The PDK used here is ASAP7 with modified .lib files: the timing, capacitance and power values were changed, while the .lef, .gds and wire RC files are unchanged. All results below are for the modified .lib, and differ from what the original PDK gives.

$ cat config.mk
export PLATFORM = asap7
export DESIGN_NAME = oam_dma_flat
export DESIGN_NICKNAME = d
export VERILOG_FILES = /design/src/rtl/oam_dma_if.sv /design/src/rtl/oam_dma.sv /design/src/flat_wrapper.sv
export SDC_FILE = /design/constraint.sdc
export NUM_CORES = 1
export LEC_CHECK = 0
export BC_NLDM_LIB_FILES = /design/modified/asap7sc7p5t_AO_RVT_FF_nldm_211120.lib /design/modified/asap7sc7p5t_INVBUF_RVT_FF_nldm_220122.lib /design/modified/asap7sc7p5t_OA_RVT_FF_nldm_211120.lib /design/modified/asap7sc7p5t_SIMPLE_RVT_FF_nldm_211120.lib /design/modified/asap7sc7p5t_SEQ_RVT_FF_nldm_220123.lib
export BUFFER_PORTS_ARGS = -buffer_cell BUFx2_ASAP7_75t_R
export CAP_MARGIN = 20
export CORE_MARGIN = 2.5
export CORE_UTILIZATION = 41
export CORNER = BC
export DETAILED_ROUTE_END_ITERATION = 6
export PLACE_DENSITY = 0.82
export SYNTH_ARGS = -nofsm -noshare
export SYNTH_HDL_FRONTEND = slang
export SYNTH_SLANG_ARGS = --single-unit
$ cat constraint.sdc
# times in ps, capacitances in fF
create_clock -name clk -period 389 [get_ports clk]
set_input_delay 77.8 -clock clk [delete_from_list [all_inputs] [get_ports clk]]
set_output_delay 77.8 -clock clk [all_outputs]
set_load 1 [all_outputs]
$ cat src/rtl/oam_dma_if.sv
// Bus bundle between the CPU external bus, main memory, the high page and the OAM DMA engine.
interface oam_dma_if;
    logic [15:0] cpu_addr;
    logic [7:0]  cpu_wdata;
    logic        cpu_write;
    logic [7:0]  cpu_rdata;
    logic [15:0] mem_addr;
    logic [7:0]  mem_wdata;
    logic        mem_write;
    logic [7:0]  mem_rdata;
    logic [7:0]  hi_addr;
    logic [7:0]  hi_wdata;
    logic        hi_write;
    logic [7:0]  hi_rdata;
    logic        dma_active;

    // CPU, memory and high-page side of the bus
    modport master (
        output cpu_addr, cpu_wdata, cpu_write, mem_rdata, hi_rdata,
        input  cpu_rdata, mem_addr, mem_wdata, mem_write,
               hi_addr, hi_wdata, hi_write, dma_active
    );

    // DMA engine side of the bus
    modport slave (
        input  cpu_addr, cpu_wdata, cpu_write, mem_rdata, hi_rdata,
        output cpu_rdata, mem_addr, mem_wdata, mem_write,
               hi_addr, hi_wdata, hi_write, dma_active
    );
endinterface

$ cat src/rtl/oam_dma.sv
// OAM DMA engine: FF46 write copies 160 bytes from {src,00} to FE00-FE9F,
// owning main memory while the high page stays reachable by the CPU.
module oam_dma (
    input  logic      clk,
    input  logic      rst,
    oam_dma_if.slave  bus
);
    typedef enum logic [1:0] {IDLE, START, RD, WR} state_t;

    state_t     state, state_nxt;
    logic [7:0] src, idx, data_buf;
    logic       hi_sel, reg_sel, reg_wr, busy, last;

    assign hi_sel  = (bus.cpu_addr[15:8] == 8'hFF);
    assign reg_sel = (bus.cpu_addr == 16'hFF46);
    assign reg_wr  = reg_sel & bus.cpu_write;
    assign busy    = (state == RD) || (state == WR);
    assign last    = (idx == 8'd159);

    assign bus.dma_active = (state != IDLE);

    // State register
    always_ff @(posedge clk or negedge rst) begin
        if (!rst) state <= IDLE;
        else      state <= state_nxt;
    end

    // Source page, byte index and in-flight byte; an FF46 write always restarts the copy
    always_ff @(posedge clk or negedge rst) begin
        if (!rst) begin
            src      <= 8'h00;
            idx      <= 8'd0;
            data_buf <= 8'h00;
        end else begin
            if (state == RD) data_buf <= bus.mem_rdata;
            if (reg_wr) begin
                src <= bus.cpu_wdata;
                idx <= 8'd0;
            end else if (state == WR) begin
                idx <= last ? 8'd0 : idx + 8'd1;
            end
        end
    end

    // Next state; a restart overrides whatever the copy would do next
    always_comb begin
        state_nxt = state;
        case (state)
            IDLE:    state_nxt = IDLE;
            START:   state_nxt = RD;
            RD:      state_nxt = WR;
            WR:      state_nxt = last ? IDLE : RD;
            default: state_nxt = IDLE;
        endcase
        if (reg_wr) state_nxt = START;
    end

    // Bus steering: engine owns main memory in RD/WR, high page always passes through
    always_comb begin
        bus.mem_addr  = bus.cpu_addr;
        bus.mem_wdata = bus.cpu_wdata;
        bus.mem_write = bus.cpu_write & ~hi_sel;
        case (state)
            RD: begin
                bus.mem_addr  = {src, idx};
                bus.mem_write = 1'b0;
            end
            WR: begin
                bus.mem_addr  = 16'hFE00 + {8'h00, idx};
                bus.mem_wdata = data_buf;
                bus.mem_write = 1'b1;
            end
            default: ;
        endcase
        if (!rst) bus.mem_write = 1'b0;

        bus.hi_addr  = bus.cpu_addr[7:0];
        bus.hi_wdata = bus.cpu_wdata;
        bus.hi_write = rst & bus.cpu_write & hi_sel & ~reg_sel;

        if (reg_sel)     bus.cpu_rdata = src;
        else if (hi_sel) bus.cpu_rdata = bus.hi_rdata;
        else if (busy)   bus.cpu_rdata = 8'hFF;
        else             bus.cpu_rdata = bus.mem_rdata;
    end
endmodule

$ cat src/flat_wrapper.sv
// flat-port wrapper written by rule: the top's interface ports become plain ports
module oam_dma_flat 
  (clk, rst, bus_cpu_addr, bus_cpu_wdata, bus_cpu_write, bus_mem_rdata, bus_hi_rdata, bus_cpu_rdata, bus_mem_addr, bus_mem_wdata, bus_mem_write, bus_hi_addr, bus_hi_wdata, bus_hi_write, bus_dma_active);
  oam_dma_if bus_i ();
  input  logic clk;
  input  logic rst;
  input wire logic [$bits(bus_i.cpu_addr)-1:0] bus_cpu_addr;
  input wire logic [$bits(bus_i.cpu_wdata)-1:0] bus_cpu_wdata;
  input wire logic [$bits(bus_i.cpu_write)-1:0] bus_cpu_write;
  input wire logic [$bits(bus_i.mem_rdata)-1:0] bus_mem_rdata;
  input wire logic [$bits(bus_i.hi_rdata)-1:0] bus_hi_rdata;
  output wire logic [$bits(bus_i.cpu_rdata)-1:0] bus_cpu_rdata;
  output wire logic [$bits(bus_i.mem_addr)-1:0] bus_mem_addr;
  output wire logic [$bits(bus_i.mem_wdata)-1:0] bus_mem_wdata;
  output wire logic [$bits(bus_i.mem_write)-1:0] bus_mem_write;
  output wire logic [$bits(bus_i.hi_addr)-1:0] bus_hi_addr;
  output wire logic [$bits(bus_i.hi_wdata)-1:0] bus_hi_wdata;
  output wire logic [$bits(bus_i.hi_write)-1:0] bus_hi_write;
  output wire logic [$bits(bus_i.dma_active)-1:0] bus_dma_active;
  assign bus_i.cpu_addr = bus_cpu_addr;
  assign bus_i.cpu_wdata = bus_cpu_wdata;
  assign bus_i.cpu_write = bus_cpu_write;
  assign bus_i.mem_rdata = bus_mem_rdata;
  assign bus_i.hi_rdata = bus_hi_rdata;
  assign bus_cpu_rdata = bus_i.cpu_rdata;
  assign bus_mem_addr = bus_i.mem_addr;
  assign bus_mem_wdata = bus_i.mem_wdata;
  assign bus_mem_write = bus_i.mem_write;
  assign bus_hi_addr = bus_i.hi_addr;
  assign bus_hi_wdata = bus_i.hi_wdata;
  assign bus_hi_write = bus_i.hi_write;
  assign bus_dma_active = bus_i.dma_active;
  oam_dma u_core (.clk(clk), .rst(rst), .bus(bus_i));
endmodule
$ cat asap7_excerpts/config.mk
# Excerpt of asap7/config.mk
# The design's config.mk overrides what is set with ?=.
export DONT_USE_CELLS          = *x1p*_ASAP7* *xp*_ASAP7*
export DONT_USE_CELLS          += SDF* ICG*
export IO_PLACER_H             ?= M4
export IO_PLACER_V             ?= M5
export MIN_ROUTING_LAYER       ?= M2
export MIN_CLK_ROUTING_LAYER   ?= M4
export MAX_ROUTING_LAYER       ?= M7
$ cat asap7_excerpts/tech.lef
# Excerpt of asap7/lef/asap7_tech_1x_201209.lef
LAYER M1
  TYPE ROUTING ;
  DIRECTION VERTICAL ;
  PITCH 0.036 ;
  WIDTH 0.018 ;
END M1
LAYER M2
  TYPE ROUTING ;
  DIRECTION HORIZONTAL ;
  WIDTH 0.018 ;
  PITCH 0.045 0.036 ;
END M2
LAYER M3
  TYPE ROUTING ;
  DIRECTION VERTICAL ;
  PITCH 0.036 ;
  WIDTH 0.018 ;
END M3
LAYER M4
  TYPE ROUTING ;
  DIRECTION HORIZONTAL ;
  PITCH 0.048 ;
  WIDTH 0.024 ;
END M4
LAYER M5
  TYPE ROUTING ;
  DIRECTION VERTICAL ;
  PITCH 0.048 ;
  WIDTH 0.024 ;
END M5
LAYER M6
  TYPE ROUTING ;
  DIRECTION HORIZONTAL ;
  PITCH 0.064 ;
  WIDTH 0.032 ;
END M6
LAYER M7
  TYPE ROUTING ;
  DIRECTION VERTICAL ;
  PITCH 0.064 ;
  WIDTH 0.032 ;
  TYPE ROUTING ;
  DIRECTION VERTICAL ;
END M7
# Excerpt of asap7/lef/asap7sc7p5t_28_R_1x_220121a.lef
SITE asap7sc7p5t
  CLASS CORE ;
  SIZE 0.054 BY 0.270 ;
END asap7sc7p5t
$ cat asap7_excerpts/setRC.tcl
# Excerpt of asap7/setRC.tcl
# Resistance in kohm and capacitance in fF, per um of wire. Final timing uses extracted values instead.
set_layer_rc -layer M2 -resistance 4.62311E-02 -capacitance 1.84542E-01
set_layer_rc -layer M3 -resistance 3.63251E-02 -capacitance 1.53955E-01
set_layer_rc -layer M4 -resistance 2.03083E-02 -capacitance 1.89434E-01
set_layer_rc -layer M5 -resistance 1.93005E-02 -capacitance 1.71593E-01
set_layer_rc -layer M6 -resistance 1.18619E-02 -capacitance 1.76146E-01
set_layer_rc -layer M7 -resistance 1.25311E-02 -capacitance 1.47030E-01
set_wire_rc -signal -resistance 3.23151E-02 -capacitance 1.73323E-01
set_wire_rc -clock -resistance 5.13971E-02 -capacitance 1.44549E-01
$ cat asap7_excerpts/modified/cells.lib
/* modified .lib (not the original values) */
/* An excerpt, not the whole library; the values are the modified ones that the flow read. Cells:
   for some kinds of gate, the type with the most instances after synthesis of the first run. It
   also covers part of the worst setup path after layout of the first run. Some of that path's arcs
   have their delay table, with only the index points near the path's slews and loads. Where several
   tables fit an arc's edges, the slowest sets its delay; tables that set no delay on this path are
   left out. The other tables are samples, cut to their first index points. All files have the units
   and conditions of the first. Everything else is left out. */
/* /design/modified/asap7sc7p5t_AO_RVT_FF_nldm_211120.lib (modified) */
library (asap7sc7p5t_AO_RVT_FF_nldm_211120) {
  delay_model : table_lookup;
  capacitive_load_unit (1,ff);
  leakage_power_unit : "1pW";
  time_unit : "1ps";
  voltage_unit : "1V";
  nom_voltage : 0.77;
  lu_table_template (delay_template_7x7_x1) {
    variable_1 : input_net_transition;
    variable_2 : total_output_net_capacitance;
  }
  power_lut_template (power_template_7x7_x1) {
    variable_1 : input_transition_time;
    variable_2 : total_output_net_capacitance;
  }
  cell (AO21x1_ASAP7_75t_R) {
    area : 0.08748;
    leakage_power () {
      value : 60.6912;
    }
    pin (Y) {
      direction : output;
      function : "(A1 * A2) + (B)";
      max_capacitance : 46.08;
      internal_power () {
        related_pin : "B";
        when : "(!A1 * !A2)";
        rise_power (power_template_7x7_x1) {
          index_1 ("5, 10, 20");
          index_2 ("0.72, 1.44, 2.88");
          values ( \
            "0.179371, 0.187809, 0.195127", \
            "0.170758, 0.177702, 0.185276", \
            "0.165715, 0.172009, 0.180009" \
          );
        }
      }
    }
    pin (A1) {
      direction : input;
      capacitance : 0.682009;
    }
    pin (A2) {
      direction : input;
      capacitance : 0.69759;
    }
    pin (B) {
      direction : input;
      capacitance : 0.697909;
    }
  }
  cell (AO22x1_ASAP7_75t_R) {
    area : 0.13122;
    pin (Y) {
      direction : output;
      function : "(A1 * A2) + (B1 * B2)";
      max_capacitance : 46.08;
      timing () {
        related_pin : "B2";
        timing_sense : positive_unate;
        timing_type : combinational;
        when : "(!A1 * A2 * B1)";
        cell_fall (delay_template_7x7_x1) {
          index_1 ("80, 160");
          index_2 ("0.72, 1.44");
          values ( \
            "45.9609, 49.4625", \
            "59.0523, 62.9088" \
          );
        }
      }
    }
    pin (A1) {
      direction : input;
      capacitance : 0.456633;
    }
    pin (A2) {
      direction : input;
      capacitance : 0.496202;
    }
    pin (B1) {
      direction : input;
      capacitance : 0.483435;
    }
    pin (B2) {
      direction : input;
      capacitance : 0.512742;
    }
  }
}
/* /design/modified/asap7sc7p5t_INVBUF_RVT_FF_nldm_220122.lib (modified) */
library (asap7sc7p5t_INVBUF_RVT_FF_nldm_211120) {
  lu_table_template (delay_template_7x7_x1) {
    variable_1 : input_net_transition;
    variable_2 : total_output_net_capacitance;
  }
  power_lut_template (power_template_7x7_x1) {
    variable_1 : input_transition_time;
    variable_2 : total_output_net_capacitance;
  }
  cell (BUFx2_ASAP7_75t_R) {
    area : 0.0729;
    leakage_power () {
      value : 59.1454;
    }
    pin (Y) {
      direction : output;
      function : "A";
      max_capacitance : 92.16;
      timing () {
        related_pin : "A";
        timing_sense : positive_unate;
        timing_type : combinational;
        cell_fall (delay_template_7x7_x1) {
          index_1 ("5, 10, 20, 40");
          index_2 ("1.44, 2.88");
          values ( \
            "13.663, 15.9176", \
            "15.3337, 17.59", \
            "18.5218, 20.787", \
            "23.3714, 25.7686" \
          );
        }
      }
      internal_power () {
        related_pin : "A";
        rise_power (power_template_7x7_x1) {
          index_1 ("5, 10");
          index_2 ("1.44, 2.88, 5.76");
          values ( \
            "0.277128, 0.289774, 0.303197", \
            "0.268832, 0.279845, 0.292623" \
          );
        }
      }
    }
    pin (A) {
      direction : input;
      capacitance : 0.611665;
    }
  }
  cell (BUFx3_ASAP7_75t_R) {
    area : 0.08748;
    pin (Y) {
      direction : output;
      function : "A";
      max_capacitance : 92.16;
      timing () {
        related_pin : "A";
        timing_sense : positive_unate;
        timing_type : combinational;
        cell_rise (delay_template_7x7_x1) {
          index_1 ("10, 20");
          index_2 ("11.52, 23.04");
          values ( \
            "23.4309, 33.9206", \
            "26.1717, 36.6648" \
          );
        }
      }
    }
    pin (A) {
      direction : input;
      capacitance : 0.735124;
    }
  }
  cell (INVx1_ASAP7_75t_R) {
    area : 0.04374;
    leakage_power () {
      value : 32.6162;
    }
    pin (Y) {
      direction : output;
      function : "!A";
      max_capacitance : 46.08;
      timing () {
        related_pin : "A";
        timing_sense : negative_unate;
        timing_type : combinational;
        cell_fall (delay_template_7x7_x1) {
          index_1 ("20, 40");
          index_2 ("2.88, 5.76, 11.52");
          values ( \
            "13.9281, 20.6117, 33.4023", \
            "18.1335, 26.4324, 39.6797" \
          );
        }
      }
    }
    pin (A) {
      direction : input;
      capacitance : 0.840971;
    }
  }
}
/* /design/modified/asap7sc7p5t_OA_RVT_FF_nldm_211120.lib (modified) */
library (asap7sc7p5t_OA_RVT_FF_nldm_211120) {
  lu_table_template (delay_template_7x7_x1) {
    variable_1 : input_net_transition;
    variable_2 : total_output_net_capacitance;
  }
  cell (OA21x2_ASAP7_75t_R) {
    area : 0.10206;
    leakage_power () {
      value : 74.5876;
    }
    pin (Y) {
      direction : output;
      function : "(A1 * B) + (A2 * B)";
      max_capacitance : 92.16;
      timing () {
        related_pin : "A1";
        timing_sense : positive_unate;
        timing_type : combinational;
        cell_rise (delay_template_7x7_x1) {
          index_1 ("5, 10, 20");
          index_2 ("1.44, 2.88, 5.76");
          values ( \
            "20.6719, 24.0166, 29.7458", \
            "22.6035, 25.949, 31.6737", \
            "26.3069, 29.6179, 35.331" \
          );
        }
      }
    }
    pin (A1) {
      direction : input;
      capacitance : 0.624541;
    }
    pin (A2) {
      direction : input;
      capacitance : 0.654975;
    }
    pin (B) {
      direction : input;
      capacitance : 0.642684;
    }
  }
}
/* /design/modified/asap7sc7p5t_SIMPLE_RVT_FF_nldm_211120.lib (modified) */
library (asap7sc7p5t_SIMPLE_RVT_FF_nldm_250407) {
  lu_table_template (delay_template_7x7) {
    variable_1 : input_net_transition;
    variable_2 : total_output_net_capacitance;
  }
  cell (AND2x2_ASAP7_75t_R) {
    area : 0.08748;
    pin (Y) {
      direction : output;
      function : "(A * B)";
      max_capacitance : 92.16;
      timing () {
        related_pin : "B";
        timing_sense : positive_unate;
        timing_type : combinational;
        cell_fall (delay_template_7x7) {
          index_1 ("40, 80, 160");
          index_2 ("11.52, 23.04");
          values ( \
            "57.2446, 78.1603", \
            "68.5235, 89.5477", \
            "84.865, 105.948" \
          );
        }
      }
    }
    pin (A) {
      direction : input;
      capacitance : 0.610769;
    }
    pin (B) {
      direction : input;
      capacitance : 0.623172;
    }
  }
  cell (AND3x1_ASAP7_75t_R) {
    area : 0.08748;
    cell_leakage_power : 61.903;
    leakage_power () {
      value : 61.903;
    }
    pin (Y) {
      direction : output;
      function : "(A * B * C)";
      max_capacitance : 46.08;
    }
    pin (A) {
      direction : input;
      capacitance : 0.705588;
    }
    pin (B) {
      direction : input;
      capacitance : 0.661443;
    }
    pin (C) {
      direction : input;
      capacitance : 0.69705;
    }
  }
  cell (NAND2x1_ASAP7_75t_R) {
    area : 0.08748;
    cell_leakage_power : 89.0878;
    leakage_power () {
      value : 89.0878;
    }
    pin (Y) {
      direction : output;
      function : "(!A) + (!B)";
      max_capacitance : 46.08;
      timing () {
        related_pin : "A";
        timing_sense : negative_unate;
        timing_type : combinational;
        cell_rise (delay_template_7x7) {
          index_1 ("5, 10, 20");
          index_2 ("0.72, 1.44");
          values ( \
            "7.67739, 9.65963", \
            "9.30004, 11.2941", \
            "12.1714, 14.544" \
          );
        }
      }
    }
    pin (A) {
      direction : input;
      capacitance : 1.01424;
    }
    pin (B) {
      direction : input;
      capacitance : 1.01572;
    }
  }
  cell (NOR2x1_ASAP7_75t_R) {
    area : 0.08748;
    cell_leakage_power : 32.5698;
    leakage_power () {
      value : 32.5698;
    }
    pin (Y) {
      direction : output;
      function : "(!A * !B)";
      max_capacitance : 46.08;
      timing () {
        related_pin : "A";
        timing_sense : negative_unate;
        timing_type : combinational;
        cell_rise (delay_template_7x7) {
          index_1 ("5, 10, 20");
          index_2 ("0.72, 1.44, 2.88");
          values ( \
            "9.54156, 12.1981, 17.3939", \
            "11.2554, 13.9967, 19.2186", \
            "13.4634, 16.7318, 22.5341" \
          );
        }
      }
    }
    pin (A) {
      direction : input;
      capacitance : 0.99139;
    }
    pin (B) {
      direction : input;
      capacitance : 1.00481;
    }
  }
  cell (OR3x1_ASAP7_75t_R) {
    area : 0.08748;
    cell_leakage_power : 42.2279;
    leakage_power () {
      value : 42.2279;
    }
    pin (Y) {
      direction : output;
      function : "(A) + (B) + (C)";
      max_capacitance : 46.08;
      timing () {
        related_pin : "A";
        timing_sense : positive_unate;
        timing_type : combinational;
        cell_rise (delay_template_7x7) {
          index_1 ("5, 10");
          index_2 ("0.72, 1.44");
          values ( \
            "15.5774, 18.8231", \
            "17.7718, 21.0216" \
          );
        }
      }
    }
    pin (A) {
      direction : input;
      capacitance : 0.679843;
    }
    pin (B) {
      direction : input;
      capacitance : 0.637714;
    }
    pin (C) {
      direction : input;
      capacitance : 0.672119;
    }
  }
  cell (TIEHIx1_ASAP7_75t_R) {
    area : 0.04374;
    cell_leakage_power : 0.614041;
    leakage_power () {
      value : 0.614041;
    }
    pin (H) {
      direction : output;
      function : "1";
    }
  }
  cell (XOR2x2_ASAP7_75t_R) {
    area : 0.16038;
    cell_leakage_power : 145.102;
    leakage_power () {
      value : 145.102;
    }
    pin (Y) {
      direction : output;
      function : "(A * !B) + (!A * B)";
      max_capacitance : 92.16;
      timing () {
        related_pin : "A";
        timing_sense : non_unate;
        timing_type : combinational;
        cell_rise (delay_template_7x7) {
          index_1 ("5, 10");
          index_2 ("1.44, 2.88");
          values ( \
            "30.0428, 33.4051", \
            "31.9511, 35.3188" \
          );
        }
      }
    }
    pin (A) {
      direction : input;
      capacitance : 0.896243;
    }
    pin (B) {
      direction : input;
      capacitance : 0.973566;
    }
  }
}
/* /design/modified/asap7sc7p5t_SEQ_RVT_FF_nldm_220123.lib (modified) */
library (asap7sc7p5t_SEQ_RVT_FF_nldm_220123) {
  lu_table_template (delay_template_7x7) {
    variable_1 : input_net_transition;
    variable_2 : total_output_net_capacitance;
  }
  power_lut_template (passive_power_template_7x1) {
    variable_1 : input_transition_time;
  }
  cell (DFFASRHQNx1_ASAP7_75t_R) {
    area : 0.37908;
    leakage_power () {
      value : 194.484;
    }
    pin (QN) {
      direction : output;
      function : "IQN";
      max_capacitance : 46.08;
      timing () {
        related_pin : "CLK";
        timing_sense : non_unate;
        timing_type : rising_edge;
        cell_rise (delay_template_7x7) {
          index_1 ("20, 40");
          index_2 ("0.72, 1.44, 2.88");
          values ( \
            "38.2851, 41.5796, 47.0032", \
            "41.9498, 45.2314, 50.6565" \
          );
        }
      }
    }
    pin (CLK) {
      direction : input;
      capacitance : 0.633972;
      internal_power () {
        when : "(!D * !RESETN * !SETN * !QN)";
        rise_power (passive_power_template_7x1) {
          index_1 ("5, 10");
          values ( \
            "0.42816, 0.421965" \
          );
        }
      }
    }
    pin (D) {
      direction : input;
      capacitance : 0.785521;
    }
    pin (RESETN) {
      direction : input;
      capacitance : 1.01167;
    }
    pin (SETN) {
      direction : input;
      capacitance : 1.46722;
    }
    ff (IQN,IQNN) {
      clear : "!SETN";
      clocked_on : "CLK";
      next_state : "!D";
      preset : "!RESETN";
    }
  }
}
The following results are with the modified .lib, not the original.
# --- Cells and area after synthesis of the first run, for the excerpt's cell types ---
synth_cell_usage:
  columns: ["cell", "n", "area_um2"]
  rows:
  - ["AO21x1", 32, 2.799]
  - ["BUFx2", 30, 2.187]
  - ["DFFASRHQNx1", 26, 9.856]
  - ["INVx1", 25, 1.094]
  - ["NOR2x1", 24, 2.100]
  - ["AND3x1", 15, 1.312]
  - ["OA21x2", 11, 1.123]
  - ["OR3x1", 8, 0.700]
  - ["AND2x2", 7, 0.612]
  - ["NAND2x1", 7, 0.612]
  - ["XOR2x2", 1, 0.160]
  - ["AO22x1", 1, 0.131]
  - ["TIEHIx1", 1, 0.044]
  - ["other types (16)", 55, 6.517]
  - ["total", 243, 29.247]

# --- Cell delays on the worst setup path of the routed design of the first run ---
# Loads are pin plus wire capacitance. Wire resistance can move a delay away from a plain table lookup.
layout_path_start:
  path_type: "register to output"
  launch_clock_arrival_ps: 40.2
layout_path_arcs:
  columns: ["cell", "pins", "edges", "wire_delay_in_ps", "input_slew_ps", "output_load_fF", "arc_delay_ps", "t_out_ps"]
  rows:
  - ["DFFASRHQNx1", "CLK to QN", "rise to rise", 0.0, 39.9, 1.67, 46.0, 86.2]
  - ["BUFx3", "A to Y", "rise to rise", 0.1, 18.5, 14.18, 26.7, 113.1]
  - ["INVx1", "A to Y", "rise to fall", 0.4, 34.6, 9.91, 33.5, 147.0]
  - ["AND2x2", "B to Y", "fall to fall", 1.7, 55.2, 17.53, 68.0, 216.7]
  - ["AO22x1", "B2 to Y", "fall to fall", 3.1, 81.5, 1.12, 48.1, 267.9]
  - ["BUFx2", "A to Y", "fall to fall", 0.2, 16.4, 1.26, 17.0, 285.2]
layout_path_end:
  arrival_ps: 285.4
  t_required_ps: 311.2
  path_slack_ps: 25.8

The following results are with the modified .lib, not the original.
==> results of run 1 <==
[cells in the mapped netlist (2+ instances only)]
cell	count
NAND2x1	7
OAI21x1	2
AOI22x1	8
AND4x1	10
OA22x2	8
OR2x2	3
OA21x2	11
OR4x1	6
AO21x1	32
BUFx2	30
OA211x2	2
NOR2x1	24
AND3x1	15
OR3x1	8
AND2x2	7
AO21x2	7
INVx1	25
OR5x1	2
DFFASRHQNx1	26
[cell type report]
class,count,area (um^2)
fillers,381,30.4
multi-input cells,160,15.9
flip-flops and latches,26,9.86
repair buffers,99,7.30
well taps,60,1.75
tie cells,26,1.14
inverters,25,1.09
clock buffers,3,0.219
clock inverters,1,0.0729
[flip-flops by register name, indices dropped and copies added, names as in the netlist]
name and count:
u_core.data_buf 8, u_core.idx 8, u_core.src 8, u_core.state 2
[routing by layer]
metal / track usage / up-vias / routed length, um
M7: 0 / - / 0
M6: 0 / 0 / 0
M5: 0.0275 / 0 / 66
M4: 0.0415 / 49 / 173
M3: 0.0909 / 212 / 337
M2: 0.121 / 1313 / 300
M1: - / 1000 / -
[cells by family (layout without fill, tap and decap cells)]
| kind of cell | count (synthesis) | count (layout) | share of synthesized area |
|---|---|---|---|
| other | 1 | 26 | 0.00150 |
| AOI/OAI and AO/OA | 73 | 73 | 0.268 |
| xor gates and xnor gates | 1 | 1 | 0.00548 |
| DFF | 26 | 26 | 0.337 |
| and+or+nand+nor | 86 | 86 | 0.271 |
| buffers and inverters | 56 | 128 | 0.117 |
[power by group through the flow]
stage / clock network, mW / logic [mW] / registers [mW]
2_1_floorplan: 0 / 0.265 / 0.200
3_3_place_gp: 0 / 0.356 / 0.204
3_5_place_dp: 0 / 0.358 / 0.205
4_1_cts: 0.0546 / 0.359 / 0.201
5_1_grt: 0.0576 / 0.372 / 0.204
6_report: 0.0541 / 0.356 / 0.201
[worst min path at each step]
stage,slack (ps),startpoint,cells after the start,to
global placement,56,u_core.src[0]$_DFFE_PN0P_,2,u_core.src[0]$_DFFE_PN0P_
finish,51,bus_mem_rdata[2],2,u_core.data_buf[2]$_DFFE_PN0P_
CTS,50,bus_mem_rdata[2],2,u_core.data_buf[2]$_DFFE_PN0P_
floorplan,54,u_core.src[0]$_DFFE_PN0P_,2,u_core.src[0]$_DFFE_PN0P_
detailed placement,56,u_core.src[0]$_DFFE_PN0P_,2,u_core.src[0]$_DFFE_PN0P_
global route,48,bus_mem_rdata[2],2,u_core.data_buf[2]$_DFFE_PN0P_
[through the flow]
step | instance area [um^2] | worst slack (ps) | hold slack [ps]
after global routing | 37.4 | 14.4 | 47.8
after floorplan | 30.3 | 68.9 | 53.7
final | 37.4 | 25.8 | 50.7
after global placement | 37.1 | 36.8 | 55.6
after detailed placement | 37.1 | 36.9 | 55.8
after CTS | 37.4 | 21.7 | 50.4
[worst register-to-register path, delay by kind of cell (launching register included)]
family,cells,stage delay (ps)
compound gates,2,42
buf+inv,1,27
flops,1,46
simple gates,2,150
[cell usage in the layout (no fill, tap or decap), drive strengths merged, types with 2 or more instances in the layout]
cell         n
OA211        2
AND3        16
OA21        11
AOI22        8
OR3          9
INV         26
OR4          6
BUF        102
OAI21        2
NAND2        7
DFFASRHQN   26
OA22         8
OR5          2
AO21        39
OR2          3
TIEHI       26
NOR2        24
AND2         8
AND4        10
==> flow_summary.ini, run 1 <==
[outcome]
status = finished, final reports clean

[synthesis]
yosys.area.top_type_share = 0.337
synth_cell_type_count = 29
synth.cell_area_um2 = 29.2
syn_avg_cell_area_um2 = 0.120
yosys_most_used_dff = DFFASRHQNx1
ys_seq_area_frac = 0.337
ys_ff_latch = 26
synthCells = 243
yosysWarnings = 1
synth_top_area_cell = DFFASRHQNx1
async_flop_share = 1.00
synth_area_leaders = DFFASRHQNx1, AO21x1, BUFx2

[clocking]
ctsHoldBuffers = 0
cts_root_buf = BUFx2
cts.clk_slew.worst_paths_ps = 42
cts-resized-gates = 0
cts_num_sinks = 26
clockBufferDepth = 2
cts_setup_buffers = 0
cts_tree = done
h-tree-depth = 1
cts_made_buffers = 3
insertion_delay_ps = 42

[place]
placedCellCount = 396
gp_congestion = 0.560
io_buffers = 93
dp.final_hpwl_um = 732

[global_routing]
grt_use_total = 0.0566
grt_pass1_vias = 2347
grt_pass1_wl_um = 1300
grt_max_degree = 29
gr-total-overflow = 0

[worst_setup_path]
slowest_delay_ps = 68
critPathRequiredTime_ps = 311
crit_cells = 5
critical_path_class = reg2out
cp-end-kind = primary output
crit_slowest_cell = AND2x2
cp-start-kind = flip-flop
worstSetupStartpoint = u_core.state[1]$_DFF_PN0_
cpLargestDelayFamily = buffers and inverters
cp-endpoint = bus_mem_addr[8]
crit_buf_inv = 3
crit_chain = BUFx3, INVx1, AND2x2, AO22x1, BUFx2
reg2reg_from = u_core.state[1]$_DFF_PN0_
r2r_setup_slack_ps = 116
critical_path_arrival_ps = 285
ff2ff_path_depth = 5
r2r-end = u_core.idx[7]$_DFFE_PN0P_
cp_max_fo = 18

[power_and_ir_drop]
vdd_ir_drop_max_uv = 2730
p_leak_nw = 16.5
combPwrFrac = 0.582
total_power_mw = 0.611
p_clk_frac = 0.088
switching_share = 0.338
p_int_mw = 0.404
seq_power_share = 0.329
p_per_area_nw_per_um2 = 16400
switchingPower_mw = 0.207

[sta]
worst-slew-pin-transition_ps = 123
slew_viol_final = 0
setup-tns-final_ps = 0
max_freq_mhz = 2750
hold_viol_final = 0
fin_worst_skew_ps = 5.49
relSlewSlack = 0.614
min_period_ps = 363
rsz0062_at_grt = false
finalCritPeriodShare = 0.934
setup_violations = 0

[flow_run]
maxCapViolations = 0

[final_layout]
post-route-util = 0.551
diodes = 0
final_cells = 400
final_nets = 384
drive_gt1_frac = 0.429
areaGrowthSynthToFinish_pct = 27.7

[routing]
drtPass1Iterations = 3
via_per_inst = 6.44
drcViolationCount = 0
vias = 2574
drtAntennaViolNets = 0
drt-wirelength-per-cell_um = 2.20
drt_wl_total_um = 878
drtIter0Drc = 65

[die]
placeableCoreArea_um2 = 67.8
num_rows = 30
fp.dieH_um = 13.4
dieArea_um2 = 181
initial_core_util = 0.431
design.portCount = 94
die_x_um = 13.4

[hold_path]
hold_class = in2reg
(Power assumes the default switching activity.)
==> inputs of run 2 (changes only) <==
==> constraint.sdc (replaced) <==
# times in ps, capacitances in fF
create_clock -name clk -period 389 [get_ports clk]
set_input_delay 19.45 -clock clk [delete_from_list [all_inputs] [get_ports clk]]
set_output_delay 19.45 -clock clk [all_outputs]
set_load 1 [all_outputs]
The following results are with the modified .lib, not the original.
==> run 2 against run 1 <==
Effect of this change: wire length grew 0.23%; die area did not move; first-iteration DRC count down 37%; clock power is 15% lower; hold slack worse by 45 ps.
==> flow_summary.ini, run 2 (synthesized netlist as in run 1, its figures left out) <==
[outcome]
status = finished, final reports clean

[clocking]
h-tree-depth = 1
cts.clk_slew.worst_paths_ps = 36
cts_num_sinks = 26
cts_root_buf = BUFx2
cts-resized-gates = 0
clockBufferDepth = 2
cts_made_buffers = 3
cts_tree = done
insertion_delay_ps = 39

[routing]
drtAntennaViolNets = 0
vias = 2623
drtPass1Iterations = 4
drtIter0Drc = 41
dr_wl_m3_um = 359
wl_m4_um = 139
m2_length_um = 318
via_per_inst = 6.48
drt-wirelength-per-cell_um = 2.17
drt_wl_total_um = 880
drcViolationCount = 0

[global_routing]
grt_max_degree = 29
grt_pass1_vias = 2398
gr-total-overflow = 0
grt_use_total = 0.0560
grt_pass1_wl_um = 1300

[final_layout]
post-route-util = 0.556
fillCellCount = 415
reg_top3 = u_core.data_buf x8, u_core.idx x8, u_core.src x8
multi_input_area_um2 = 15.9
final_nets = 390
drive_gt1_frac = 0.438
areaGrowthSynthToFinish_pct = 28.8
layout_common_cells = BUFx2, AO21x1, DFFASRHQNx1, TIEHIx1, INVx1
seq_area_um2 = 9.86
diodes = 0
layout_commonest_cell = BUFx2

[sta]
finalCritPeriodShare = 0.879
worst-slew-pin-transition_ps = 118
setup_violations = 0
relSlewSlack = 0.631
slew_viol_final = 0
hold_ws_ps = 5.85
min_period_ps = 342
max_freq_mhz = 2920
hold_viol_final = 0
rsz0062_at_grt = false
fin_ws_ps = 46.9
fin_worst_skew_ps = 3.61
setup-tns-final_ps = 0

[die]
die_x_um = 13.4
fp.dieH_um = 13.4
placeableCoreArea_um2 = 67.8
design.portCount = 94
num_rows = 30
dieArea_um2 = 181
initial_core_util = 0.431

[place]
pre_cts_slack_ps = 89.9
io_buffers = 93
dp.final_hpwl_um = 746
gp_congestion = 0.565

[worst_setup_path]
cpLargestDelayFamily = flip-flops
crit_slowest_cell = DFFASRHQNx1
crit_buf_inv = 2
cp-start-kind = flip-flop
crit_chain = INVx1, AND2x2, AO22x1, BUFx2
cp_max_fo = 18
critical_path_class = reg2out
critPathRequiredTime_ps = 370
slowest_delay_ps = 85
critical_path_arrival_ps = 323
cp-end-kind = primary output

[flow_run]
maxCapViolations = 0

[power_and_ir_drop]
p_per_area_nw_per_um2 = 16100
vdd_ir_drop_max_uv = 3240
p_leak_nw = 16.4

[hold_path]
hold_class = in2async
==> run 2: cell type report <==
class | instances | area share
well taps | 60 | 0.0464
inverters | 25 | 0.0290
multi-input cells | 160 | 0.423
clock buffers | 3 | 0.00580
tie cells | 26 | 0.0302
flip-flops and latches | 26 | 0.262
repair buffers | 105 | 0.204
==> run 2: path summary, 6_finish.rpt <==
path	end	slack, ps	cells past startpoint	startpoint
max	bus_mem_addr[8]	47	4	u_core.state[1]$_DFF_PN0_
min	u_core.src[0]$_DFFE_PN0P_	6	2	rst
max reg2reg	u_core.idx[7]$_DFFE_PN0P_	87	4	u_core.state[1]$_DFF_PN0_
min reg2reg	u_core.src[0]$_DFFE_PN0P_	57	2	u_core.src[0]$_DFFE_PN0P_
max in group asynchronous	u_core.data_buf[6]$_DFFE_PN0P_	356	2	rst
min in group clk	u_core.data_buf[2]$_DFFE_PN0P_	9	3	bus_mem_rdata[2]
==> run 2: through the flow <==
stage	std cells	area [um^2]	power [mW]
floorplan	268	30.3	0.465
global placement	393	36.8	0.560
detailed placement	393	36.8	0.564
CTS	405	37.7	0.610
global route	405	37.7	0.627
finish	405	37.7	0.606
==> run 2: what timing repair did <==
action                    4_1_cts  5_1_grt
setup buffers                   0        0
hold buffers                    9        0
hold endpoints to repair       34        0
==> run 2: per-layer routing <==
layer | up-vias | track usage | part of all wire
M2 | 1348 | 0.123 | 0.36
M4 | 42 | 0.0290 | 0.16
M1 | 1011 | - | -
M3 | 222 | 0.0969 | 0.41
M5 | 0 | 0.0266 | 0.072
M6 | 0 | 0 | 0
M7 | - | 0 | 0
==> run 2: report_power, final <==
group | internal (mW) | leakage [nW] | switching, mW
logic | 0.225 | 13.4 | 0.133
registers | 0.165 | 2.97 | 0.0368
clock network | 0.0131 | 0.0887 | 0.0331
==> run 2: worst register-to-register path: cells and delay by family (launching register included) <==
kind	cells	stage delay [ps]
and+or+nand+nor	2	170
DFF	1	83
AOI/OAI and AO/OA	2	40
